File: config.mk
export PLATFORM = asap7
export DESIGN_NAME = aes_round_key_xor_flat
export DESIGN_NICKNAME = d
export VERILOG_FILES = /design/src/rtl/aes_round_key_xor_pkg.sv /design/src/rtl/aes_round_key_xor_if.sv /design/src/rtl/aes_round_key_xor.sv /design/src/flat_wrapper.sv
export SDC_FILE = /design/constraint.sdc
export NUM_CORES = 1
export LEC_CHECK = 0
export ABC_AREA = 0
export BUFFER_PORTS_ARGS = -buffer_cell BUFx4_ASAP7_75t_R
export CAP_MARGIN = 25
export CELL_PAD_IN_SITES_DETAIL_PLACEMENT = 1
export CELL_PAD_IN_SITES_GLOBAL_PLACEMENT = 1
export CORE_UTILIZATION = 27
export CORNER = WC
export DETAILED_ROUTE_END_ITERATION = 10
export PLACE_DENSITY = 0.88
export SLEW_MARGIN = 10
export SYNTH_ARGS = -nofsm -noshare
export SYNTH_HDL_FRONTEND = slang
export SYNTH_SLANG_ARGS = --single-unit
export TNS_END_PERCENT = 1
File: constraint.sdc
# times in ps, capacitances in fF
create_clock -name ap_clk -period 290 [get_ports ap_clk]
set_clock_uncertainty 5 [all_clocks]
set_input_delay 14.5 -clock ap_clk [delete_from_list [all_inputs] [get_ports ap_clk]]
set_output_delay 14.5 -clock ap_clk [all_outputs]
set_load 5 [all_outputs]
File: src/rtl/aes_round_key_xor_pkg.sv
// Shared definitions for the AES AddRoundKey engine and related key blocks.
//
// Contents:
//   state_e    - FSM state encoding for the sweep engine (IDLE/RD/WR/FIN)
//   DEF_*      - default datapath geometry (word width, state size, rounds)
//   key_base() - maps a round index to the first expanded-key word of that
//                round. Encrypt walks keys forward and decrypt walks them
//                backward. Key-expansion blocks can reuse this mapping.
package aes_pkg;

  typedef enum logic [1:0] {
    IDLE = 2'd0,
    RD   = 2'd1,
    WR   = 2'd2,
    FIN  = 2'd3
  } state_e;

  localparam int DEF_DATA_W      = 32;
  localparam int DEF_STATE_WORDS = 16;
  localparam int DEF_NR          = 14;

  // Decrypt applies the round keys in reverse order, so round r uses key
  // block (nr - r). The caller must guarantee round_idx <= nr. Otherwise the
  // subtraction wraps and the result is meaningless.
  function automatic int unsigned key_base(input int unsigned round_idx,
                                           input logic        decrypt,
                                           input int unsigned nr,
                                           input int unsigned state_words);
    int unsigned blk;
    blk = decrypt ? (nr - round_idx) : round_idx;
    return blk * state_words;
  endfunction

endpackage

File: src/rtl/aes_round_key_xor_if.sv
// Bundle of the block-level handshake and memory ports of the AddRoundKey
// engine.
//
// Signals:
//   ap_start/ap_done/ap_idle/ap_ready - ap_ctrl_hs block handshake
//   round_idx, decrypt                - operation selectors, latched at start
//   key_err                           - status of the last operation
//   statemt_*                         - single-port state RAM (read latency 1)
//   key_*                             - expanded-key ROM (read latency 1)
//
// Modports:
//   master - the host side: drives start/selectors and returns memory data
//   slave  - the engine side: drives handshake status and memory requests
interface aes_round_key_xor_if #(
  parameter int DATA_W  = 32,
  parameter int ADDR_W  = 4,
  parameter int KADDR_W = 8,
  parameter int RIDX_W  = 4
);

  logic               ap_start;
  logic               ap_done;
  logic               ap_idle;
  logic               ap_ready;
  logic [RIDX_W-1:0]  round_idx;
  logic               decrypt;
  logic               key_err;

  logic [ADDR_W-1:0]  statemt_address0;
  logic               statemt_ce0;
  logic               statemt_we0;
  logic [DATA_W-1:0]  statemt_d0;
  logic [DATA_W-1:0]  statemt_q0;

  logic [KADDR_W-1:0] key_address0;
  logic               key_ce0;
  logic [DATA_W-1:0]  key_q0;

  modport master (
    output ap_start, round_idx, decrypt, statemt_q0, key_q0,
    input  ap_done, ap_idle, ap_ready, key_err,
    input  statemt_address0, statemt_ce0, statemt_we0, statemt_d0,
    input  key_address0, key_ce0
  );

  modport slave (
    input  ap_start, round_idx, decrypt, statemt_q0, key_q0,
    output ap_done, ap_idle, ap_ready, key_err,
    output statemt_address0, statemt_ce0, statemt_we0, statemt_d0,
    output key_address0, key_ce0
  );

endinterface

File: src/rtl/aes_round_key_xor.sv
// AddRoundKey engine: on each accepted ap_start it sweeps the state RAM,
// XORs every word with the matching word of the selected round key, and
// writes the result back in place.
//
// Ports:
//   ap_clk   - clock
//   ap_rst_n - asynchronous active-low reset
//   bus      - aes_round_key_xor_if.slave. It carries the handshake
//              (ap_start/done/idle/ready), the selectors (round_idx,
//              decrypt), the key_err status, and the state RAM and key ROM
//              ports.
//
// Each word takes two cycles. RD issues the RAM and ROM reads. WR writes the
// XOR of the two read results back to the same address. Splitting the work
// this way keeps the single-port state RAM free of simultaneous read and
// write.
module aes_round_key_xor
  import aes_pkg::*;
#(
  parameter int DATA_W      = DEF_DATA_W,
  parameter int STATE_WORDS = DEF_STATE_WORDS,
  parameter int NR          = DEF_NR,
  parameter int ADDR_W      = $clog2(STATE_WORDS),
  parameter int KADDR_W     = $clog2((NR + 1) * STATE_WORDS)
) (
  input  logic ap_clk,
  input  logic ap_rst_n,
  aes_round_key_xor_if.slave bus
);

  state_e             state_q, state_d;
  logic [ADDR_W-1:0]  i_q, i_d;
  logic [KADDR_W-1:0] kbase_q, kbase_d;
  logic               key_err_q, key_err_d;

  logic               range_err;
  logic [KADDR_W-1:0] kbase_calc;
  logic               last_word;

  // A round index above NR has no key block. Such an op is rejected before
  // any memory access.
  assign range_err  = int'(bus.round_idx) > NR;
  assign kbase_calc = KADDR_W'(key_base(32'(bus.round_idx), bus.decrypt,
                                        NR, STATE_WORDS));
  assign last_word  = (i_q == ADDR_W'(STATE_WORDS - 1));

  // State, word counter, latched key base and error status.
  always_ff @(posedge ap_clk or negedge ap_rst_n) begin
    if (!ap_rst_n) begin
      state_q   <= IDLE;
      i_q       <= '0;
      kbase_q   <= '0;
      key_err_q <= 1'b0;
    end else begin
      state_q   <= state_d;
      i_q       <= i_d;
      kbase_q   <= kbase_d;
      key_err_q <= key_err_d;
    end
  end

  // Next-state and output decode. Outputs default to their idle values, so
  // an asynchronous reset takes every output straight back to the reset
  // state.
  always_comb begin
    state_d   = state_q;
    i_d       = i_q;
    kbase_d   = kbase_q;
    key_err_d = key_err_q;

    bus.ap_done          = 1'b0;
    bus.ap_ready         = 1'b0;
    bus.ap_idle          = 1'b0;
    bus.statemt_address0 = '0;
    bus.statemt_ce0      = 1'b0;
    bus.statemt_we0      = 1'b0;
    bus.statemt_d0       = '0;
    bus.key_address0     = '0;
    bus.key_ce0          = 1'b0;

    unique case (state_q)
      IDLE: begin
        bus.ap_idle = 1'b1;
        if (bus.ap_start) begin
          i_d = '0;
          if (range_err) begin
            key_err_d = 1'b1;
            state_d   = FIN;
          end else begin
            key_err_d = 1'b0;
            kbase_d   = kbase_calc;
            state_d   = RD;
          end
        end
      end

      RD: begin
        bus.statemt_address0 = i_q;
        bus.statemt_ce0      = 1'b1;
        bus.key_address0     = kbase_q + KADDR_W'(i_q);
        bus.key_ce0          = 1'b1;
        state_d              = WR;
      end

      // Both memories return data one cycle after RD, so the read results
      // are valid here and can be combined directly into the write data.
      WR: begin
        bus.statemt_address0 = i_q;
        bus.statemt_ce0      = 1'b1;
        bus.statemt_we0      = 1'b1;
        bus.statemt_d0       = bus.statemt_q0 ^ bus.key_q0;
        if (last_word) begin
          state_d = FIN;
        end else begin
          i_d     = i_q + 1'b1;
          state_d = RD;
        end
      end

      FIN: begin
        bus.ap_done  = 1'b1;
        bus.ap_ready = 1'b1;
        state_d      = IDLE;
      end

      default: state_d = IDLE;
    endcase
  end

  assign bus.key_err = key_err_q;

endmodule

File: src/flat_wrapper.sv
// flat-port wrapper written by rule: the top's interface ports become plain ports
module aes_round_key_xor_flat import aes_pkg::*;
#(
  parameter int DATA_W      = DEF_DATA_W,
  parameter int STATE_WORDS = DEF_STATE_WORDS,
  parameter int NR          = DEF_NR,
  parameter int ADDR_W      = $clog2(STATE_WORDS),
  parameter int KADDR_W     = $clog2((NR + 1) * STATE_WORDS)
)
  (ap_clk, ap_rst_n, bus_ap_start, bus_round_idx, bus_decrypt, bus_statemt_q0, bus_key_q0, bus_ap_done, bus_ap_idle, bus_ap_ready, bus_key_err, bus_statemt_address0, bus_statemt_ce0, bus_statemt_we0, bus_statemt_d0, bus_key_address0, bus_key_ce0);
  aes_round_key_xor_if #(.DATA_W(DATA_W), .ADDR_W(ADDR_W), .KADDR_W(KADDR_W), .RIDX_W((4))) bus_i ();
  input  logic ap_clk;
  input  logic ap_rst_n;
  input wire logic [$bits(bus_i.ap_start)-1:0] bus_ap_start;
  input wire logic [$bits(bus_i.round_idx)-1:0] bus_round_idx;
  input wire logic [$bits(bus_i.decrypt)-1:0] bus_decrypt;
  input wire logic [$bits(bus_i.statemt_q0)-1:0] bus_statemt_q0;
  input wire logic [$bits(bus_i.key_q0)-1:0] bus_key_q0;
  output wire logic [$bits(bus_i.ap_done)-1:0] bus_ap_done;
  output wire logic [$bits(bus_i.ap_idle)-1:0] bus_ap_idle;
  output wire logic [$bits(bus_i.ap_ready)-1:0] bus_ap_ready;
  output wire logic [$bits(bus_i.key_err)-1:0] bus_key_err;
  output wire logic [$bits(bus_i.statemt_address0)-1:0] bus_statemt_address0;
  output wire logic [$bits(bus_i.statemt_ce0)-1:0] bus_statemt_ce0;
  output wire logic [$bits(bus_i.statemt_we0)-1:0] bus_statemt_we0;
  output wire logic [$bits(bus_i.statemt_d0)-1:0] bus_statemt_d0;
  output wire logic [$bits(bus_i.key_address0)-1:0] bus_key_address0;
  output wire logic [$bits(bus_i.key_ce0)-1:0] bus_key_ce0;
  assign bus_i.ap_start = bus_ap_start;
  assign bus_i.round_idx = bus_round_idx;
  assign bus_i.decrypt = bus_decrypt;
  assign bus_i.statemt_q0 = bus_statemt_q0;
  assign bus_i.key_q0 = bus_key_q0;
  assign bus_ap_done = bus_i.ap_done;
  assign bus_ap_idle = bus_i.ap_idle;
  assign bus_ap_ready = bus_i.ap_ready;
  assign bus_key_err = bus_i.key_err;
  assign bus_statemt_address0 = bus_i.statemt_address0;
  assign bus_statemt_ce0 = bus_i.statemt_ce0;
  assign bus_statemt_we0 = bus_i.statemt_we0;
  assign bus_statemt_d0 = bus_i.statemt_d0;
  assign bus_key_address0 = bus_i.key_address0;
  assign bus_key_ce0 = bus_i.key_ce0;
  aes_round_key_xor #(.DATA_W(DATA_W), .STATE_WORDS(STATE_WORDS), .NR(NR), .ADDR_W(ADDR_W), .KADDR_W(KADDR_W)) u_core (.ap_clk(ap_clk), .ap_rst_n(ap_rst_n), .bus(bus_i));
endmodule
==> reports/metrics.cfg, run 1 <==
[routing]
route.antenna.remaining_nets=0
detail_route.first_pass.iterations=2
dr_total_vias=2051
detail_route.wl_per_cell_um=2.02
post_drt_via_cell_ratio=5.56
drc_errors=0
dr.first_iter.drc_count=41
wirelength_um=746

[critical_path]
cp_slowest_stage_delay_ps=98
critical_path.top_delay_family=flip-flops
worst_path_max_delay_cell=DFFASRHQNx1
critical_path.n_buffers_inverters=3
cp.arrival_ps=339
crit_type=reg -> out
worst_setup_path_start_kind=register
timing.critical_path.required_ps=271
worstPathMaxFanout=5
timing.critical_path.mode_cell=BUFx6f
cp_cell_sequence=BUFx6f -> INVx4 -> NAND2x2 -> AND2x4 -> NOR2x2 -> BUFx6f
end_kind=output pin

[global_route]
grt-ovfl-total=0
wire_length_of_the_first_global_routing_pass_um=1150
grt_pass1_vias=2355
gr-usage-all-layers_pct=8.28
pin_count_of_the_biggest_net_entering_global_routing=36

[floorplanning]
core_area_um2=71.4
ios=123
number_of_standard_cell_rows_in_the_floorplan=31
die-width_um=10.6
die_area_um2=112
floorplan.initialDensity_pct=27.9
fp.dieH_um=10.6

[clock_network]
h-tree-depth=1
worstSkewPairLatency_ps=60
cts_inserted_buffers=3
clock_pin_slew_on_the_worst_setup_and_hold_paths_ps=37
tritoncts=built
clock-root-buffer=BUFx2
cts_sinks=11
cts.path.max_buffers=2

[yosys]
synthesis.area_per_instance_um2=0.130
synth-compound-area-share_pct=9.82
yosys_warnings=1
synth_area_um2=19.9
synth_top_cells_by_count=AND3x1, XOR2x2, NOR2x1
synth_xor_area_share_pct=28.2
synth_top_cell_by_area=XOR2x2
ys_async_sr_fraction_pct=100
post_synthesis_instance_total=153
netlist-cell-type-count=34
synth_sequential_area_ratio_pct=21.0
netlist_top_cells_area=XOR2x2, DFFASRHQNx1, AND3x1, NOR2x1, BUFx2
fraction_of_synthesized_cell_area_taken_by_the_top_area_cell_type_pct=26.6
post_synth_fa_ha_maj_area_fraction_pct=0
yosys_register_bits=11
synthMostInstantiatedCell=AND3x1
synth-simple-area-share_pct=32.0
combinational_family_with_the_most_area_after_synthesis=simple AND/OR/NAND/NOR gates
postSynth.topFlopCell=DFFASRHQNx1

[timing]
period_needed_ps=358
slew_viol_final=0
final_setup_margin_ps=-68.0
worst_hold_slack_ps=1.37
finalHoldViolCount=0
final_min_period_over_clock_period_pct=123
finalSetupViolCount=59
tightest_slew_ps=78.6
grt_setup_unrepaired=true
max_freq_ghz=2.79
headroom_to_the_max_slew_limit_pct=75.4

[job]
max-cap-violations=0

[layout]
drive_above_1_share_pct=71.7
final_nets=380
count_of_antenna_diodes_in_the_layout=0
finish.utilization_pct=56.6
syn2layout_area_growth_pct=103

[placed_design]
dp.final_hpwl_um=598
pre_cts_ws_ps=-19.0
port_buffers=122
routabilityCongestion=0.534

[min_path]
hp-class=in -> async

[power_and_ir_drop]
max-vdd-ir-drop_v=0.00282
power_leakage_uw=0.695
powerDensity_nw_per_um2=11800

[run_status]
run_status=finished, violations left
violated_checks=negative setup slack

==> per-layer routing <==
| metal | vias up | wire length [um] | GRT usage, % | share of wire [%] |
|---|---|---|---|---|
| M2 | 1005 | 194 | 12.3 | 26 |
| M1 | 801 | - | - | - |
| M4 | 92 | 70 | 3.81 | 9.4 |
| M5 | 0 | 99 | 5.36 | 13 |
| M7 | - | 0 | 0 | 0 |
| M6 | 0 | 0 | 0 | 0 |
| M3 | 153 | 382 | 18.8 | 51 |
==> per-stage QoR <==
stage / power, uW / std cells / TNS [ps] / cell area [um2]
4_1_cts: 468 / 368 / -3143 / 39.9
6_report: 478 / 369 / -3095 / 40.4
2_1_floorplan: 265 / 163 / -495 / 20.4
5_1_grt: 494 / 369 / -3691 / 40.4
3_3_place_gp: 374 / 355 / -160 / 35.6
3_5_place_dp: 378 / 355 / -289 / 35.6
==> timing repair <==
| item | in CTS | in global routing |
|---|---|---|
| endpoints found under the hold margin | 14 | 0 |
| pin swaps | 18 | 17 |
| resized for setup | 119 | 8 |
| hold buffers | 4 | 0 |
| setup buffers | 5 | 1 |
| setup endpoints to repair | 60 | 60 |
==> flip-flops by register name, summed over array words and instances, names as in the netlist <==
signal and count:
u_core.i_q 4, u_core.state_q 2, u_core.kbase_q 4, u_core.bus.key_err 1
==> worst paths after layout <==
check | slack [ps] | startpoint | endpoint | depth (start not counted)
max | -68 | u_core.state_q[0]$_DFFE_PN0P_ | bus_statemt_address0[3] | 6
min | 1 | ap_rst_n | u_core.kbase_q[4]$_DFFE_PN0P_ | 3
max reg2reg | -54 | u_core.state_q[0]$_DFFE_PN0P_ | u_core.i_q[1]$_DFFE_PN0P_ | 6
min reg2reg | 98 | u_core.kbase_q[7]$_DFFE_PN0P_ | u_core.kbase_q[7]$_DFFE_PN0P_ | 2
max in group asynchronous | 249 | ap_rst_n | u_core.state_q[0]$_DFFE_PN0P_ | 3
min in group ap_clk | 20 | bus_round_idx[0] | u_core.kbase_q[4]$_DFFE_PN0P_ | 3
==> cell families (layout without fill, tap and decap cells) <==
kind of cell | count (synthesis) | after routing
compound gates | 17 | 17
xor+xnor | 35 | 35
buf+inv | 22 | 166
flops | 11 | 11
other cells | 1 | 11
simple gates | 67 | 67
==> layout by cell type (no fill, tap or decap), drive strengths merged <==
cell type,n
OAI21,3
BUF,156
OA21,5
NAND2,5
AND3,37
OA22,1
AO21,3
AO32,1
TIEHI,11
NOR2,13
XOR2,33
NAND3,1
DFFASRHQN,11
AOI211,1
XNOR2,2
AOI22,1
OR2,3
AOI21,2
OR4,3
AND2,2
OR3,2
AND4,1
INV,10
==> worst register-to-register path, stage by stage, from the launching register on <==
cell         delay [ps]
DFFASRHQNx1         104
BUFx6f               42
BUFx6f               27
BUFx6f               26
AND3x4               45
AO21x1               42
AOI22x1              25
==> final cells by class <==
class	count	area (um2)
flip-flops and latches	11	4.17
tie cells	11	0.481
clock buffers	4	0.423
fillers	515	31.0
multi-input cells	119	14.7
well taps	62	1.81
inverters	10	0.671
repair buffers	152	18.2
==> where the power goes <==
group	internal, uW	switching, uW	leakage, uW
logic	199	184	0.662
clock network	19.5	12.6	0.00707
registers	51.6	10.9	0.0252
total	270	207	0.695
No activity file was read; power rests on OpenSTA's default activity.
==> run 2, diff against run 1 <==
--- a/config.mk
+++ b/config.mk
@@ -12,6 +12,8 @@
 export CELL_PAD_IN_SITES_GLOBAL_PLACEMENT = 1
 export CORE_UTILIZATION = 27
 export CORNER = WC
+export CTS_BUF_LIST = BUFx16f_ASAP7_75t_R
+export CTS_CLUSTER_DIAMETER = 30
 export DETAILED_ROUTE_END_ITERATION = 10
 export PLACE_DENSITY = 0.88
 export SLEW_MARGIN = 10
==> reports/metrics.cfg, run 2 (same netlist as run 1, synthesis figures left out) <==
[global_route]
pin_count_of_the_biggest_net_entering_global_routing=36  ; unchanged
m4_usage_pct=3.99  ; was 3.81%
grt-ovfl-total=0  ; unchanged
grt_pass1_vias=2358  ; was 2355
global_route.usage.m3_pct=18.8  ; unchanged
grt_use_m2_pct=12.0  ; was 12.3%
busiest_layer=M3  ; unchanged
wire_length_of_the_first_global_routing_pass_um=1150  ; about the same
gr-usage-all-layers_pct=8.31  ; was 8.28%

[routing]
post_drt_via_cell_ratio=5.55  ; was 5.56
dr.first_iter.drc_count=23  ; was 41
wirelength_um=745  ; was 746 um
route.antenna.remaining_nets=0  ; unchanged
dr_total_vias=2043  ; was 2051
detail_route.first_pass.iterations=4  ; was 2
drc_errors=0  ; unchanged
detail_route.wl_per_cell_um=2.02  ; about the same

[floorplanning]
floorplan.initialDensity_pct=27.9  ; unchanged
number_of_standard_cell_rows_in_the_floorplan=31  ; unchanged
core_area_um2=71.4  ; unchanged
die_area_um2=112  ; unchanged
ios=123  ; unchanged
die-width_um=10.6  ; unchanged
fp.dieH_um=10.6  ; unchanged

[clock_network]
tritoncts=built  ; unchanged
worstSkewPairLatency_ps=49  ; was 60 ps
cts_sinks=11  ; unchanged
cts.path.max_buffers=2  ; unchanged
h-tree-depth=1  ; unchanged
cts_inserted_buffers=3  ; unchanged
clock_pin_slew_on_the_worst_setup_and_hold_paths_ps=12  ; was 37 ps
clock-root-buffer=BUFx16f  ; was BUFx2

[power_and_ir_drop]
p_int_uw=308  ; was 270 uW
max-vdd-ir-drop_v=0.00323  ; was 0.00282 V
clock_power_share_pct=14.2  ; was 6.7%
seqPwrFrac_pct=12.3  ; was 13.1%
power_frac_comb_pct=73.5  ; was 80.2%
p_sw_uw=215  ; was 207 uW
power_leakage_uw=0.712  ; was 0.695 uW
powerDensity_nw_per_um2=12800  ; was 11800 nW/um2
switching_share_of_power_pct=41.0  ; was 43.4%

[layout]
final_nets=379  ; was 380
final_common_cell=BUFx4  ; unchanged
syn2layout_area_growth_pct=106  ; was 103%
sequential_cell_area_um2=4.17  ; unchanged
fill_cells=497  ; was 515
finalInstanceArea_um2=41.1  ; was 40.4 um2
layout_common_cells=BUFx4, BUFx6f, AND3x1, XOR2x2  ; was BUFx4, BUFx6f, AND3x1, XOR2x2, BUFx2
biggestRegsByFlops=u_core.i_q: 4 flops, u_core.kbase_q: 4 flops, u_core.state_q: 2 flops  ; unchanged
final_cell_count_no_fill=368  ; was 369
finish.utilization_pct=57.5  ; was 56.6%
drive_above_1_share_pct=72.2  ; was 71.7%
count_of_antenna_diodes_in_the_layout=0  ; unchanged
multi_input_comb_area_um2=14.8  ; was 14.7 um2

[timing]
final_setup_margin_ps=-50.3  ; was -68.0 ps
max_freq_ghz=2.94  ; was 2.79 GHz
final_min_period_over_clock_period_pct=117  ; was 123%
grt_setup_unrepaired=true  ; unchanged
slew_viol_final=0  ; unchanged
worst_hold_slack_ps=14.0  ; was 1.37 ps
tightest_slew_ps=78.2  ; was 78.6 ps
period_needed_ps=340  ; was 358 ps
headroom_to_the_max_slew_limit_pct=75.6  ; was 75.4%
finalHoldViolCount=0  ; unchanged
finalSetupViolCount=60  ; was 59

[critical_path]
end_kind=output pin  ; unchanged
cp.arrival_ps=321  ; was 339 ps
crit_type=reg -> out  ; unchanged
worstPathMaxFanout=5  ; unchanged
timing.critical_path.required_ps=271  ; about the same
worst_setup_path_start_kind=register  ; unchanged

[placed_design]
placed_cells=355  ; unchanged
port_buffers=122  ; unchanged
dpl_cell_area_um2=35.6  ; unchanged
dp.final_hpwl_um=598  ; unchanged
routabilityCongestion=0.534  ; unchanged

[run_status]
violated_checks=negative setup slack  ; unchanged
run_status=finished, violations left  ; unchanged

[min_path]
hp-class=in -> reg  ; was in -> async

[job]
max-cap-violations=0  ; unchanged

run 2: cell types whose count changed in the layout (fill, tap and decap cells not counted), sizes merged:
| cell | change |
|---|---|
| BUF | -2 |
| INV | +1 |
run 2: layout make-up:
type | instances | area share, %
inverters | 10 | 1.63
repair buffers | 151 | 44.1
tie cells | 11 | 1.17
clock buffers | 3 | 2.34
well taps | 62 | 4.40
flip-flops and latches | 11 | 10.2
multi-input cells | 119 | 36.1
clock inverters | 1 | 0.142
run 2: layer usage:
metal / share of wire (%) / routed length (um) / vias to the layer above
M3: 51 / 378 / 155
M2: 25 / 189 / 996
M7: 0 / 0 / -
M5: 14 / 101 / 0
M4: 10 / 76 / 93
M1: - / - / 799
M6: 0 / 0 / 0
run 2: stage by stage:
step	setup TNS (ps)	total power, uW	setup WS [ps]
final	-2130	524	-50.3
after global routing	-2675	540	-60.5
after CTS	-2109	518	-51.5
after detailed placement	-289	378	-19.0
after global placement	-160	374	-14.8
after floorplan	-495	265	-27.8
run 2: power by group through the flow:
stage / registers (uW) / clock network (uW) / logic (uW)
floorplan: 61.9 / 0 / 203
global placement: 62.2 / 0 / 311
detailed placement: 62.9 / 0 / 315
CTS: 63.1 / 74.3 / 380
global route: 65.3 / 76.1 / 398
finish: 64.4 / 74.3 / 385
run 2: repair_timing:
action	in CTS	in global routing
cloned	0	0
gates resized for setup	125	4
pin swaps	19	19
setup endpoints to repair	60	60
setup buffers	7	1
hold buffers	2	0
endpoints found under the hold margin	11	0
run 2: worst paths after layout:
path | depth (start not counted) | startpoint | end | slack, ps
worst max-delay path | 6 | u_core.state_q[0]$_DFFE_PN0P_ | bus_statemt_address0[3] | -50
worst min-delay path | 2 | bus_round_idx[0] | u_core.kbase_q[4]$_DFFE_PN0P_ | 14
worst max register to register | 6 | u_core.state_q[1]$_DFFE_PN0P_ | u_core.i_q[3]$_DFFE_PN0P_ | -34
worst min register to register | 2 | u_core.kbase_q[7]$_DFFE_PN0P_ | u_core.kbase_q[7]$_DFFE_PN0P_ | 103
max in group asynchronous | 3 | ap_rst_n | u_core.i_q[1]$_DFFE_PN0P_ | 238
min in group asynchronous | 3 | ap_rst_n | u_core.state_q[0]$_DFFE_PN0P_ | 22
run 2: worst max-delay path, cell delays in order, from the launching register on:
cell and delay (ps):
DFFASRHQNx1 91, BUFx3 38, INVx4 14, NAND2x2 25
AND2x4 49, NOR2x2 21, BUFx6f 32
==> run 3, diff against run 2 <==
--- a/config.mk
+++ b/config.mk
@@ -16,6 +16,7 @@
 export CTS_CLUSTER_DIAMETER = 30
 export DETAILED_ROUTE_END_ITERATION = 10
 export PLACE_DENSITY = 0.88
+export SKIP_CTS_REPAIR_TIMING = 1
 export SLEW_MARGIN = 10
 export SYNTH_ARGS = -nofsm -noshare
 export SYNTH_HDL_FRONTEND = slang
==> reports/metrics.cfg, run 3 (same netlist as run 1, synthesis figures left out) <==
[routing]
drc_errors=0  ; unchanged
wl_m4_um=79  ; was 76 um
detail_route.first_pass.iterations=3  ; was 4
detailroute.wirelength.m3_um=369  ; was 378 um
wirelength_um=724  ; was 745 um
route.antenna.remaining_nets=0  ; unchanged
dr.first_iter.drc_count=42  ; was 23
post_drt_via_cell_ratio=5.66  ; was 5.55
dr_total_vias=2067  ; was 2043
m2Wirelength_um=185  ; was 189 um
detail_route.wl_per_cell_um=1.98  ; was 2.02 um

[placed_design]
port_buffers=122  ; unchanged
dp.final_hpwl_um=598  ; unchanged
placed_cells=355  ; unchanged
routabilityCongestion=0.534  ; unchanged

[timing]
worst_hold_slack_ps=13.5  ; was 14.0 ps
final_setup_margin_ps=-57.0  ; was -50.3 ps
headroom_to_the_max_slew_limit_pct=75.9  ; was 75.6%
final_min_period_over_clock_period_pct=120  ; was 117%
slew_viol_final=0  ; unchanged
setup_tns_ps=-2262  ; was -2130 ps
tightest_slew_ps=77.0  ; was 78.2 ps
grt_setup_unrepaired=true  ; unchanged
period_needed_ps=347  ; was 340 ps
max_freq_ghz=2.88  ; was 2.94 GHz
finalHoldViolCount=0  ; unchanged
finalSetupViolCount=60  ; unchanged

[critical_path]
cp.arrival_ps=327  ; was 321 ps
cp_cell_sequence=BUFx6f -> INVx8 -> NAND2x2 -> AND2x4 -> NOR2x1 -> BUFx6f  ; was BUFx3 -> INVx4 -> NAND2x2 -> AND2x4 -> NOR2x2 -> BUFx6f
timing.critical_path.mode_cell=BUFx6f
critical_path.top_delay_family=simple AND/OR/NAND/NOR gates  ; unchanged
cp_num_cells=6  ; unchanged
cp_slowest_stage_delay_ps=89  ; was 91 ps
timing.critical_path.required_ps=271  ; about the same
worst_path_max_delay_cell=DFFASRHQNx1  ; unchanged
worstPathMaxFanout=6  ; was 5
critical_path.n_buffers_inverters=3  ; unchanged
worst_setup_path_start_kind=register  ; unchanged
timing.reg2reg.worst_path_depth=6  ; unchanged
end_kind=output pin  ; unchanged
crit_type=reg -> out  ; unchanged

[clock_network]
tritoncts=built  ; unchanged
cts.path.max_buffers=2  ; unchanged
clock-root-buffer=BUFx16f  ; unchanged
clock_pin_slew_on_the_worst_setup_and_hold_paths_ps=12  ; about the same
cts_sinks=11  ; unchanged
h-tree-depth=1  ; unchanged
cts_inserted_buffers=3  ; unchanged
worstSkewPairLatency_ps=49  ; about the same

[power_and_ir_drop]
max-vdd-ir-drop_v=0.00321  ; was 0.00323 V
seqPwrFrac_pct=12.4  ; was 12.3%
power_frac_comb_pct=72.8  ; was 73.5%
power_leakage_uw=0.688  ; was 0.712 uW
powerDensity_nw_per_um2=12600  ; was 12800 nW/um2
p_int_uw=296  ; was 308 uW
clock_power_share_pct=14.8  ; was 14.2%
switching_share_of_power_pct=41.0  ; about the same
p_sw_uw=207  ; was 215 uW

[global_route]
gr-usage-all-layers_pct=7.47  ; was 8.31%
grt_pass1_vias=2245  ; was 2358
grt-ovfl-total=0  ; unchanged
pin_count_of_the_biggest_net_entering_global_routing=36  ; unchanged
wire_length_of_the_first_global_routing_pass_um=1050  ; was 1150 um

[layout]
final_cell_count_no_fill=365  ; was 368
drive_above_1_share_pct=70.0  ; was 72.2%
final_common_cell=BUFx4  ; unchanged
syn2layout_area_growth_pct=101  ; was 106%
final_nets=376  ; was 379
layout_common_cells=BUFx4, BUFx6f, AND3x1, XOR2x2  ; unchanged
count_of_antenna_diodes_in_the_layout=0  ; unchanged
biggestRegsByFlops=u_core.i_q: 4 flops, u_core.kbase_q: 4 flops, u_core.state_q: 2 flops  ; unchanged

[run_status]
violated_checks=negative setup slack  ; unchanged
run_status=finished, violations left  ; unchanged

[floorplanning]
number_of_standard_cell_rows_in_the_floorplan=31  ; unchanged
die-width_um=10.6  ; unchanged
core_area_um2=71.4  ; unchanged
fp.dieH_um=10.6  ; unchanged
floorplan.initialDensity_pct=27.9  ; unchanged
ios=123  ; unchanged
die_area_um2=112  ; unchanged

[job]
max-cap-violations=0  ; unchanged

[min_path]
hp-class=in -> reg  ; unchanged
min_delay_path_depth=2  ; unchanged

run 3: cell count changes in the layout (fill, tap and decap cells not counted), sizes merged:
cell,before,now
BUF,154,151
run 3: final timing paths:
path | slack (ps) | end | startpoint
worst max-delay path | -57 | bus_statemt_address0[0] | u_core.state_q[1]$_DFFE_PN0P_
worst max register to register | -44 | u_core.i_q[3]$_DFFE_PN0P_ | u_core.state_q[1]$_DFFE_PN0P_
worst min register to register | 99 | u_core.kbase_q[7]$_DFFE_PN0P_ | u_core.kbase_q[7]$_DFFE_PN0P_
max in group asynchronous | 238 | u_core.i_q[2]$_DFFE_PN0P_ | ap_rst_n
worst min-delay path | 13 | u_core.kbase_q[4]$_DFFE_PN0P_ | bus_round_idx[0]
min in group asynchronous | 23 | u_core.kbase_q[7]$_DFFE_PN0P_ | ap_rst_n
run 3: worst register-to-register path, stage delays in order, from the launching register on:
cell         delay [ps]
DFFASRHQNx1          95
BUFx6f               43
INVx8                16
NAND2x2              23
BUFx2                37
OR4x1                61
AOI21x1              20
run 3: layer usage:
layer  vias up  GRT usage (%)  part of all wire [%]
M7           -              0                     0
M6           0              0                     0
M5           0           5.55                    12
M4          91           3.81                    11
M3         162           15.8                    51
M2        1021           11.4                    26
M1         793              -                     -
run 3: stage by stage:
| stage | total power (uW) | setup slack, ps | util (%) | cell area, um2 |
|---|---|---|---|---|
| floorplan | 265 | -27.8 | - | 20.4 |
| global placement | 374 | -14.8 | 49.8 | 35.6 |
| detailed placement | 378 | -19.0 | 49.8 | 35.6 |
| CTS | 453 | -73.2 | 51.3 | 36.6 |
| global route | 519 | -67.2 | 56.1 | 40.1 |
| finish | 503 | -57.0 | 56.1 | 40.1 |
run 3: layout make-up:
type	count	area, um2
Fill cell	502	31.3
Timing Repair Buffer	148	17.6
Multi-Input combinational cell	119	14.4
Sequential cell	11	4.17
Tap cell	62	1.81
Clock buffer	3	0.962
Inverter	10	0.642
Tie cell	11	0.481
Clock inverter	1	0.0583
run 3: power by group through the flow:
stage | Clock [uW] | Combinational, uW | Sequential, uW
after floorplan | 0 | 203 | 61.9
after global placement | 0 | 311 | 62.2
after detailed placement | 0 | 315 | 62.9
after CTS | 74.3 | 316 | 62.5
after global routing | 75.9 | 380 | 63.4
final | 74.3 | 366 | 62.4
